### src/rtl/pc_stack_ctrl.sv
// pc_stack_ctrl
// Program counter and two-level return stack for a four-phase (Q1..Q4)
// baseline PIC-style core. The PC advances on Q1. Control events are
// evaluated on Q4. Every taken branch, return, PCL write or skip forces
// the following instruction slot to execute as a NOP.
//
// Handshake note: this block has no valid/ready handshakes. Its inputs are
// level-qualified by the phase value. instIn must be stable Q1..Q4.
// skipReq and pclWrite are only looked at on a Q4 clock.

module pc_stack_ctrl (
    input  logic        clk,
    input  logic        rst,
    input  logic [1:0]  phase,
    input  logic [11:0] instIn,
    input  logic        skipReq,
    input  logic        pclWrite,
    input  logic [7:0]  pclData,
    input  logic [1:0]  statusPA,
    output logic [10:0] pcOut,
    output logic        flushOut,
    output logic [1:0]  stkDepth,
    output logic        stkOvf,
    output logic        stkUnf
);

    localparam logic [1:0]  PH_Q1      = 2'd0;
    localparam logic [1:0]  PH_Q4      = 2'd3;
    localparam logic [10:0] PC_RESET   = 11'h7FF;
    localparam logic [1:0]  DEPTH_FULL = 2'd2;
    localparam logic [1:0]  DEPTH_NONE = 2'd0;

    // Control event selected for the current Q4. The list is in priority
    // order. Branch-type instructions win over the ALU-side requests.
    typedef enum logic [2:0] {
        EV_NONE = 3'd0,
        EV_GOTO = 3'd1,
        EV_CALL = 3'd2,
        EV_RET  = 3'd3,
        EV_PCL  = 3'd4,
        EV_SKIP = 3'd5
    } event_t;

    // Architectural state
    logic [10:0] r_pc;
    logic [10:0] r_stk1;
    logic [10:0] r_stk2;
    logic [1:0]  r_depth;
    logic        r_flush;
    logic        r_ovf;
    logic        r_unf;

    // Decoded event and candidate PC values
    event_t      w_event;
    logic [10:0] w_pc_inc;
    logic [10:0] w_goto_target;
    logic [10:0] w_call_target;
    logic [10:0] w_pcl_target;
    logic        w_stk_full;
    logic        w_stk_empty;

    // Branch targets. CALL and PCL writes can only reach the lower half of
    // a 512-word page, because bit 8 is forced to zero.
    always_comb begin
        w_pc_inc      = r_pc + 11'd1;
        w_goto_target = {statusPA, instIn[8:0]};
        w_call_target = {statusPA, 1'b0, instIn[7:0]};
        w_pcl_target  = {statusPA, 1'b0, pclData};
        w_stk_full    = (r_depth == DEPTH_FULL);
        w_stk_empty   = (r_depth == DEPTH_NONE);
    end

    // Priority decode of the single event that a non-flushed Q4 applies.
    always_comb begin
        w_event = EV_NONE;
        if (instIn[11:9] == 3'b101) begin
            w_event = EV_GOTO;
        end else if (instIn[11:8] == 4'b1001) begin
            w_event = EV_CALL;
        end else if (instIn[11:8] == 4'b1000) begin
            w_event = EV_RET;
        end else if (pclWrite) begin
            w_event = EV_PCL;
        end else if (skipReq) begin
            w_event = EV_SKIP;
        end
    end

    // PC, stack and flag registers.
    // Q1 increments the PC.
    // Q4 applies one event, or retires a flushed slot.
    // Q2 and Q3 hold all state.
    always_ff @(posedge clk) begin
        if (rst) begin
            r_pc    <= PC_RESET;
            r_stk1  <= 11'd0;
            r_stk2  <= 11'd0;
            r_depth <= DEPTH_NONE;
            r_flush <= 1'b0;
            r_ovf   <= 1'b0;
            r_unf   <= 1'b0;
        end else if (phase == PH_Q1) begin
            r_pc <= w_pc_inc;
        end else if (phase == PH_Q4) begin
            if (r_flush) begin
                // The killed instruction has no side effects. It only
                // closes the flushed slot.
                r_flush <= 1'b0;
            end else begin
                case (w_event)
                    EV_GOTO: begin
                        r_pc    <= w_goto_target;
                        r_flush <= 1'b1;
                    end
                    EV_CALL: begin
                        // r_pc already holds the return address, because
                        // it was incremented at Q1.
                        r_stk1  <= r_pc;
                        r_stk2  <= r_stk1;
                        r_pc    <= w_call_target;
                        r_flush <= 1'b1;
                        if (w_stk_full) begin
                            r_ovf <= 1'b1;
                        end else begin
                            r_depth <= r_depth + 2'd1;
                        end
                    end
                    EV_RET: begin
                        // An underflowing pop still loads whatever stk1
                        // holds.
                        r_pc    <= r_stk1;
                        r_stk1  <= r_stk2;
                        r_flush <= 1'b1;
                        if (w_stk_empty) begin
                            r_unf <= 1'b1;
                        end else begin
                            r_depth <= r_depth - 2'd1;
                        end
                    end
                    EV_PCL: begin
                        r_pc    <= w_pcl_target;
                        r_flush <= 1'b1;
                    end
                    EV_SKIP: begin
                        r_flush <= 1'b1;
                    end
                    default: begin
                        r_flush <= 1'b0;
                    end
                endcase
            end
        end
    end

    // All outputs come straight from registers.
    always_comb begin
        pcOut    = r_pc;
        flushOut = r_flush;
        stkDepth = r_depth;
        stkOvf   = r_ovf;
        stkUnf   = r_unf;
    end

endmodule

### config.mk
export PLATFORM = asap7
export DESIGN_NAME = pc_stack_ctrl
export DESIGN_NICKNAME = d
export VERILOG_FILES = /design/src/rtl/pc_stack_ctrl.sv
export SDC_FILE = /design/constraint.sdc
export NUM_CORES = 1
export LEC_CHECK = 0
export BUFFER_PORTS_ARGS = -buffer_cell BUFx2_ASAP7_75t_R
export CORE_MARGIN = 2
export CORE_UTILIZATION = 60
export CORNER = TC
export DETAILED_ROUTE_END_ITERATION = 8
export PLACE_DENSITY = 0.89
export SLEW_MARGIN = 20
export SYNTH_ARGS = -nofsm -noshare
export SYNTH_HDL_FRONTEND = slang
export SYNTH_SLANG_ARGS = --single-unit
### constraint.sdc
# times in ps, capacitances in fF
create_clock -name clk -period 525 [get_ports clk]
set_clock_uncertainty 5 [all_clocks]
set_input_delay 78.75 -clock clk [delete_from_list [all_inputs] [get_ports clk]]
set_output_delay 78.75 -clock clk [all_outputs]
set_load 3 [all_outputs]
After elaboration in Yosys (flattened, before gate mapping)
Index checks and enable logic that the tools add are counted.
Word-level totals
  bits of input ports: 28
  logic and storage cells: 53
  output and inout bits: 16
  flip-flop bits (word level): 38
Cells by class
  reduce and logical (&&, ||, !) cells: 13
  mux-type cells: 15
  eq/ne operators: 13
  bitwise gates (word level): 2
  add/subtract/negate cells: 3
Operators by type and width (number)
  11-bit case mux with 4 select lines: 1
  11-bit 2-to-1 mux: 3
  11-bit case mux with 2 select lines: 1
  3-bit 2-to-1 mux: 5
  11-bit by 1-bit adder with 11-bit output, second input constant: 1
  5-bit AND reduction: 2
  3-bit == test, second input constant: 3
  4-bit == test, second input constant: 2
  4-bit AND reduction: 2
  3-bit by 2-bit == test with 1-bit output, second input constant: 2
  6-bit AND reduction: 1
  5-bit nonzero test: 1
  5-bit OR reduction: 1
  2-bit == test, second input constant: 2
  2-bit logical NOT: 2
  2-bit 2-to-1 mux: 2
  2-bit != test, second input constant: 2
  2-bit case mux with 2 select lines: 1
  2-bit nonzero test: 2
  3-bit by 1-bit == test with 1-bit output, second input constant: 1
  3-bit AND reduction: 1
  2-bit by 1-bit adder with 2-bit output, second input constant: 1
  1-bit 2-to-1 mux: 2
  2-bit by 1-bit != test with 1-bit output, second input constant: 1
  other kinds (3): 4

Depth between registers and ports, before layout
  word-level depth: 10
  mapped depth: 7
  gate-level depth less buffers: 5

Worst setup path before layout
OpenSTA, ideal clock, no wires.
  path kind: input-to-reg
  start: input port instIn[8]
  end: register r_pc[9], in the netlist pcOut[9]
  data required time: 499.6 ps
  cell stages on the path: 7
  data arrival time: 247.0 ps
  path buffers: 2
  setup time: 20.4 ps
  setup slack: 252.5 ps
  path through: BUFx3 INVx1 AND4x2 BUFx3 AND2x2 AO21x1 AO221x1
Between the ends
  longest elaborated chain between the ends: 9
  elaborated cells on any way between the ends: 15
  those cells by class: 6 x eq/ne; 7 x mux; 2 x reduce/logical
Ends and longest elaborated chain
  start: declaration: RTL line 15  | input logic [11:0] instIn,
  4-bit == test: RTL line 80  | end else if (instIn[11:8] == 4'b1000) begin
  3-bit 2-to-1 mux: RTL line 80
  3-bit 2-to-1 mux (*): RTL line 78  | end else if (instIn[11:8] == 4'b1001) begin
  3-bit 2-to-1 mux (*): RTL line 76  | if (instIn[11:9] == 3'b101) begin
  3-bit == test, or another cell as far along: RTL line 110  | case (w_event)
  11-bit case mux with 4 select lines: RTL line 110
  11-bit 2-to-1 mux: RTL line 105  | if (r_flush) begin
  11-bit 2-to-1 mux: RTL line 104  | end else if (phase == PH_Q4) begin
  11-bit 2-to-1 mux: RTL line 102  | end else if (phase == PH_Q1) begin
  end signal: assignment: RTL line 103  | r_pc <= w_pc_inc;
  end signal: assignment: RTL line 112  | r_pc <= w_goto_target;
  end signal: assignment: RTL line 120  | r_pc <= w_call_target;
  end: declaration: RTL line 45  | logic [10:0] r_pc;
Every way passes the cells marked *; elsewhere a longest branch is shown, timed or not. The select of a mux whose other input is x is not followed.
A chain may end at the register's enable or synchronous reset.

Worst setup path after layout
  start: register r_flush, in the netlist flushOut
  end: register r_stk2[9]
Between the ends
  longest elaborated chain between the ends: 2
Ends and longest elaborated chain
  start: declaration: RTL line 49  | logic r_flush;
  start signal: assignment: RTL line 99  | r_flush <= 1'b0;
  start signal: assignment: RTL line 108  | r_flush <= 1'b0;
  start signal: assignment: RTL line 113  | r_flush <= 1'b1;
  1-bit NOT (no line)
  4-bit AND reduction (no line)
  end signal: assignment: RTL line 119  | r_stk2 <= r_stk1;
  end: declaration: RTL line 47  | logic [10:0] r_stk2;
No other way between the ends.

==> results by group <==
Synth
  – Asr flop ratio synth: 0
  – Synth Instances: 262
  – Most used DFF post-synth: DFFHQNx1
  – Synthesis Warnings: 1
  – Avg Cell Area, Syn: 0.123 sq um
  – Syn_nets: 290
  – Netlist cell types: 32
  – Register area share after synthesis: 0.342
  – Register bit total from synthesis: 38
  – Post-Syn Area: 32.4 sq um

Worst setup path
  – Critical path required time: 562 ps
  – Crit Path Class: flop to flop
  – Maximum fanout along the worst path: 32
  – R2R Path Start: flushOut$_SDFFE_PP0P_
  – Crit. End Element: flop
  – Startpoint Class: flop
  – R2R depth: 5
  – RR Endpoint: r_stk2[9]$_SDFFE_PP0P_
  – WP data arrival: 350 ps
  – R2r setup slk: 212 ps

Place
  – IO buf count: 43
  – Detailed placement HPWL: 546 um
  – Gp weighted congestion: 0.560
  – Dpl cell area: 35.5 sq um
  – DP Cell Count: 341

Clock tree
  – # Post-CTS Setup Buffers: 0
  – Clock sinks: 38
  – Clock buffer depth: 2
  – H-tree lvl count: 2
  – Worst-Skew Late Latency: 54 ps
  – CTS tree: built
  – CTS resizes: 0
  – CTS root buf: BUFx2
  – Cts hold-fix bufs: 0
  – Total CTS buffers: 5
  – CTS clk-pin slew, worst paths: 38 ps

Power and ir drop
  – Static Leak: 32.6 nW
  – Pwr dens: 5850 mW/mm^2
  – Total power: 0.000214 W
  – Max IR drop VDD: 1570 uV

Floorplan
  – CORE AREA: 51.2 sq um
  – Cell Rows: 26
  – Die area: 129 sq um
  – I/O pins: 44
  – Die width: 11.3 um
  – Effective utilization at floorplan: 0.632
  – Die Height: 11.3 um

Global routing
  – Largest net degree at the start of global routing: 33
  – Vias in the first global route: 2,369
  – First-pass GRT wire length: 1180 um
  – GR Overflow Total: 0
  – GRT Overall Usage: 0.0710

Timing
  – Max-slew violation count: 0
  – Setup TNS: 0 ps
  – Worst-Margin Slew: 163 ps
  – Hold Violations, Final: 0
  – Max-slew headroom at the worst pin: 0.489
  – Final Cycle Share: 0.596
  – Final Setup Violations: 0
  – RSZ-0062 raised after global routing: no
  – Minimum clock period: 313 ps
  – Achievable Freq: 3190 MHz

Min path
  – HP Class: flop to flop
  – Hold depth: 1
  – Hold Path Origin: stkOvf$_SDFFE_PP0P_
  – Hold Crit Endpoint: stkOvf$_SDFFE_PP0P_

Run
  – Max-Cap Viols: 0

Route
  – Top layer in use: M5
  – DR vias/cell: 7.62
  – Routed wl M3: 349 um
  – Post-detailed-routing wire length: 750 um
  – Drt initial violations: 131
  – DRT antenna net count: 0
  – Total number of vias: 2,658
  – Routed length per placed instance: 2.15 um
  – WL M2: 271 um
  – DR pass1 iterations: 4
  – DRC: 0
  – Routed wl M4: 93 um

Layout
  – Proportion of layout cells with a drive suffix above 1: 0.380
  – Post-route insts no fill: 349
  – Design Area, Final: 36.6 sq um
  – Filler cell count: 261
  – Area grow syn2layout: 13.1%
  – # nets final: 324
  – Inserted Diodes: 0

Outcome
  – Status: complete, no violations
-- where the power goes --
group          total (W)  switching (W)  internal, W
Clock          0.0000709      0.0000310    0.0000399
Combinational  0.0000484      0.0000257    0.0000227
Sequential     0.0000946     0.00000425    0.0000904
Total           0.000214      0.0000609     0.000153
-- per-layer routing --
layer  global-route usage  up-vias
M1                      -     1011
M7                      0        -
M3                  0.137      208
M2                  0.158     1405
M4                 0.0268       34
M5                 0.0220        0
M6                      0        0
-- registers in the layout, indices dropped and copies added, names as in the netlist --
name,flops
flushOut,1
pcOut,11
r_stk1,11
r_stk2,11
stkDepth,2
stkOvf,1
stkUnf,1
-- synthesized netlist by cell type (all sizes together), types with 3 or more instances --
| master | instances | share of area |
|---|---|---|
| AO21 | 20 | 0.054 |
| OR2 | 5 | 0.014 |
| OA21 | 13 | 0.041 |
| NOR2 | 11 | 0.030 |
| INV | 33 | 0.045 |
| AO22 | 3 | 0.012 |
| BUF | 16 | 0.047 |
| AND3 | 20 | 0.054 |
| AO221 | 8 | 0.036 |
| OR4 | 7 | 0.023 |
| NAND2 | 18 | 0.050 |
| OA211 | 24 | 0.087 |
| OR3 | 10 | 0.027 |
| OA33 | 3 | 0.014 |
| DFFHQN | 38 | 0.34 |
| AND2 | 5 | 0.014 |
| OAI21 | 3 | 0.011 |
| AOI21 | 11 | 0.040 |
| AND4 | 8 | 0.027 |
-- cell families after synthesis --
group	synth area share
AO/OA/AOI/OAI	0.312
AND/OR/NAND/NOR	0.248
buffers and inverters	0.0924
flip-flops	0.342
XOR/XNOR	0.00496
-- cell type report --
cell class / count / area (sq um) / share of cell area
timing repair buffer: 43 / 3.13 / 0.0857
sequential: 38 / 11.1 / 0.303
multi-input combinational: 175 / 18.3 / 0.500
inverter: 33 / 1.46 / 0.0398
tap: 52 / 1.52 / 0.0414
clock buffer: 8 / 1.12 / 0.0307
-- layout by cell type, fill, tap and decap left out, types with 3 or more instances in the layout --
master    instances
AOI21x1          11
AND2x2            5
AO22x1            3
NOR2x1           11
OR3x1            10
AND3x1           20
OA211x2          24
DFFHQNx1         38
NAND2x1          17
AO21x1           20
OR4x1             6
OA21x2           13
OAI21x1           3
BUFx2            48
AO221x1           8
INVx1            32
OA33x2            3
AND4x2            5
AND4x1            3
OR2x2             4
-- how the worst max path moves through the flow --
stage,cells past startpoint,endpoint,start,slack [ps]
2_1_floorplan,7,pcOut[9]$_SDFFE_PP1P_,instIn[8],253
4_1_cts,5,stkOvf$_SDFFE_PP0P_,flushOut$_SDFFE_PP0P_,218
3_3_place_gp,6,stkOvf$_SDFFE_PP0P_,phase[0],188
3_5_place_dp,6,r_stk2[6]$_SDFFE_PP0P_,phase[0],185
5_1_grt,5,r_stk2[9]$_SDFFE_PP0P_,flushOut$_SDFFE_PP0P_,206
6_report,5,r_stk2[9]$_SDFFE_PP0P_,flushOut$_SDFFE_PP0P_,212
-- critical path, stage by stage, from the launching register on --
cell      delay [ps]
DFFHQNx1          73
AND3x1            31
AND4x2            65
NAND2x2           61
NAND2x1           26
OA211x2           30
-- through the flow --
stage                     hold WS [ps]  setup slack, ps   util
final                             49.4              212  0.715
after global placement            49.8              188  0.693
after detailed placement          49.5              185  0.693
after global routing              48.9              206  0.715
after CTS                         48.8              218  0.715
after floorplan                   46.9              253      -
No activity file was read; power rests on OpenSTA's default activity.
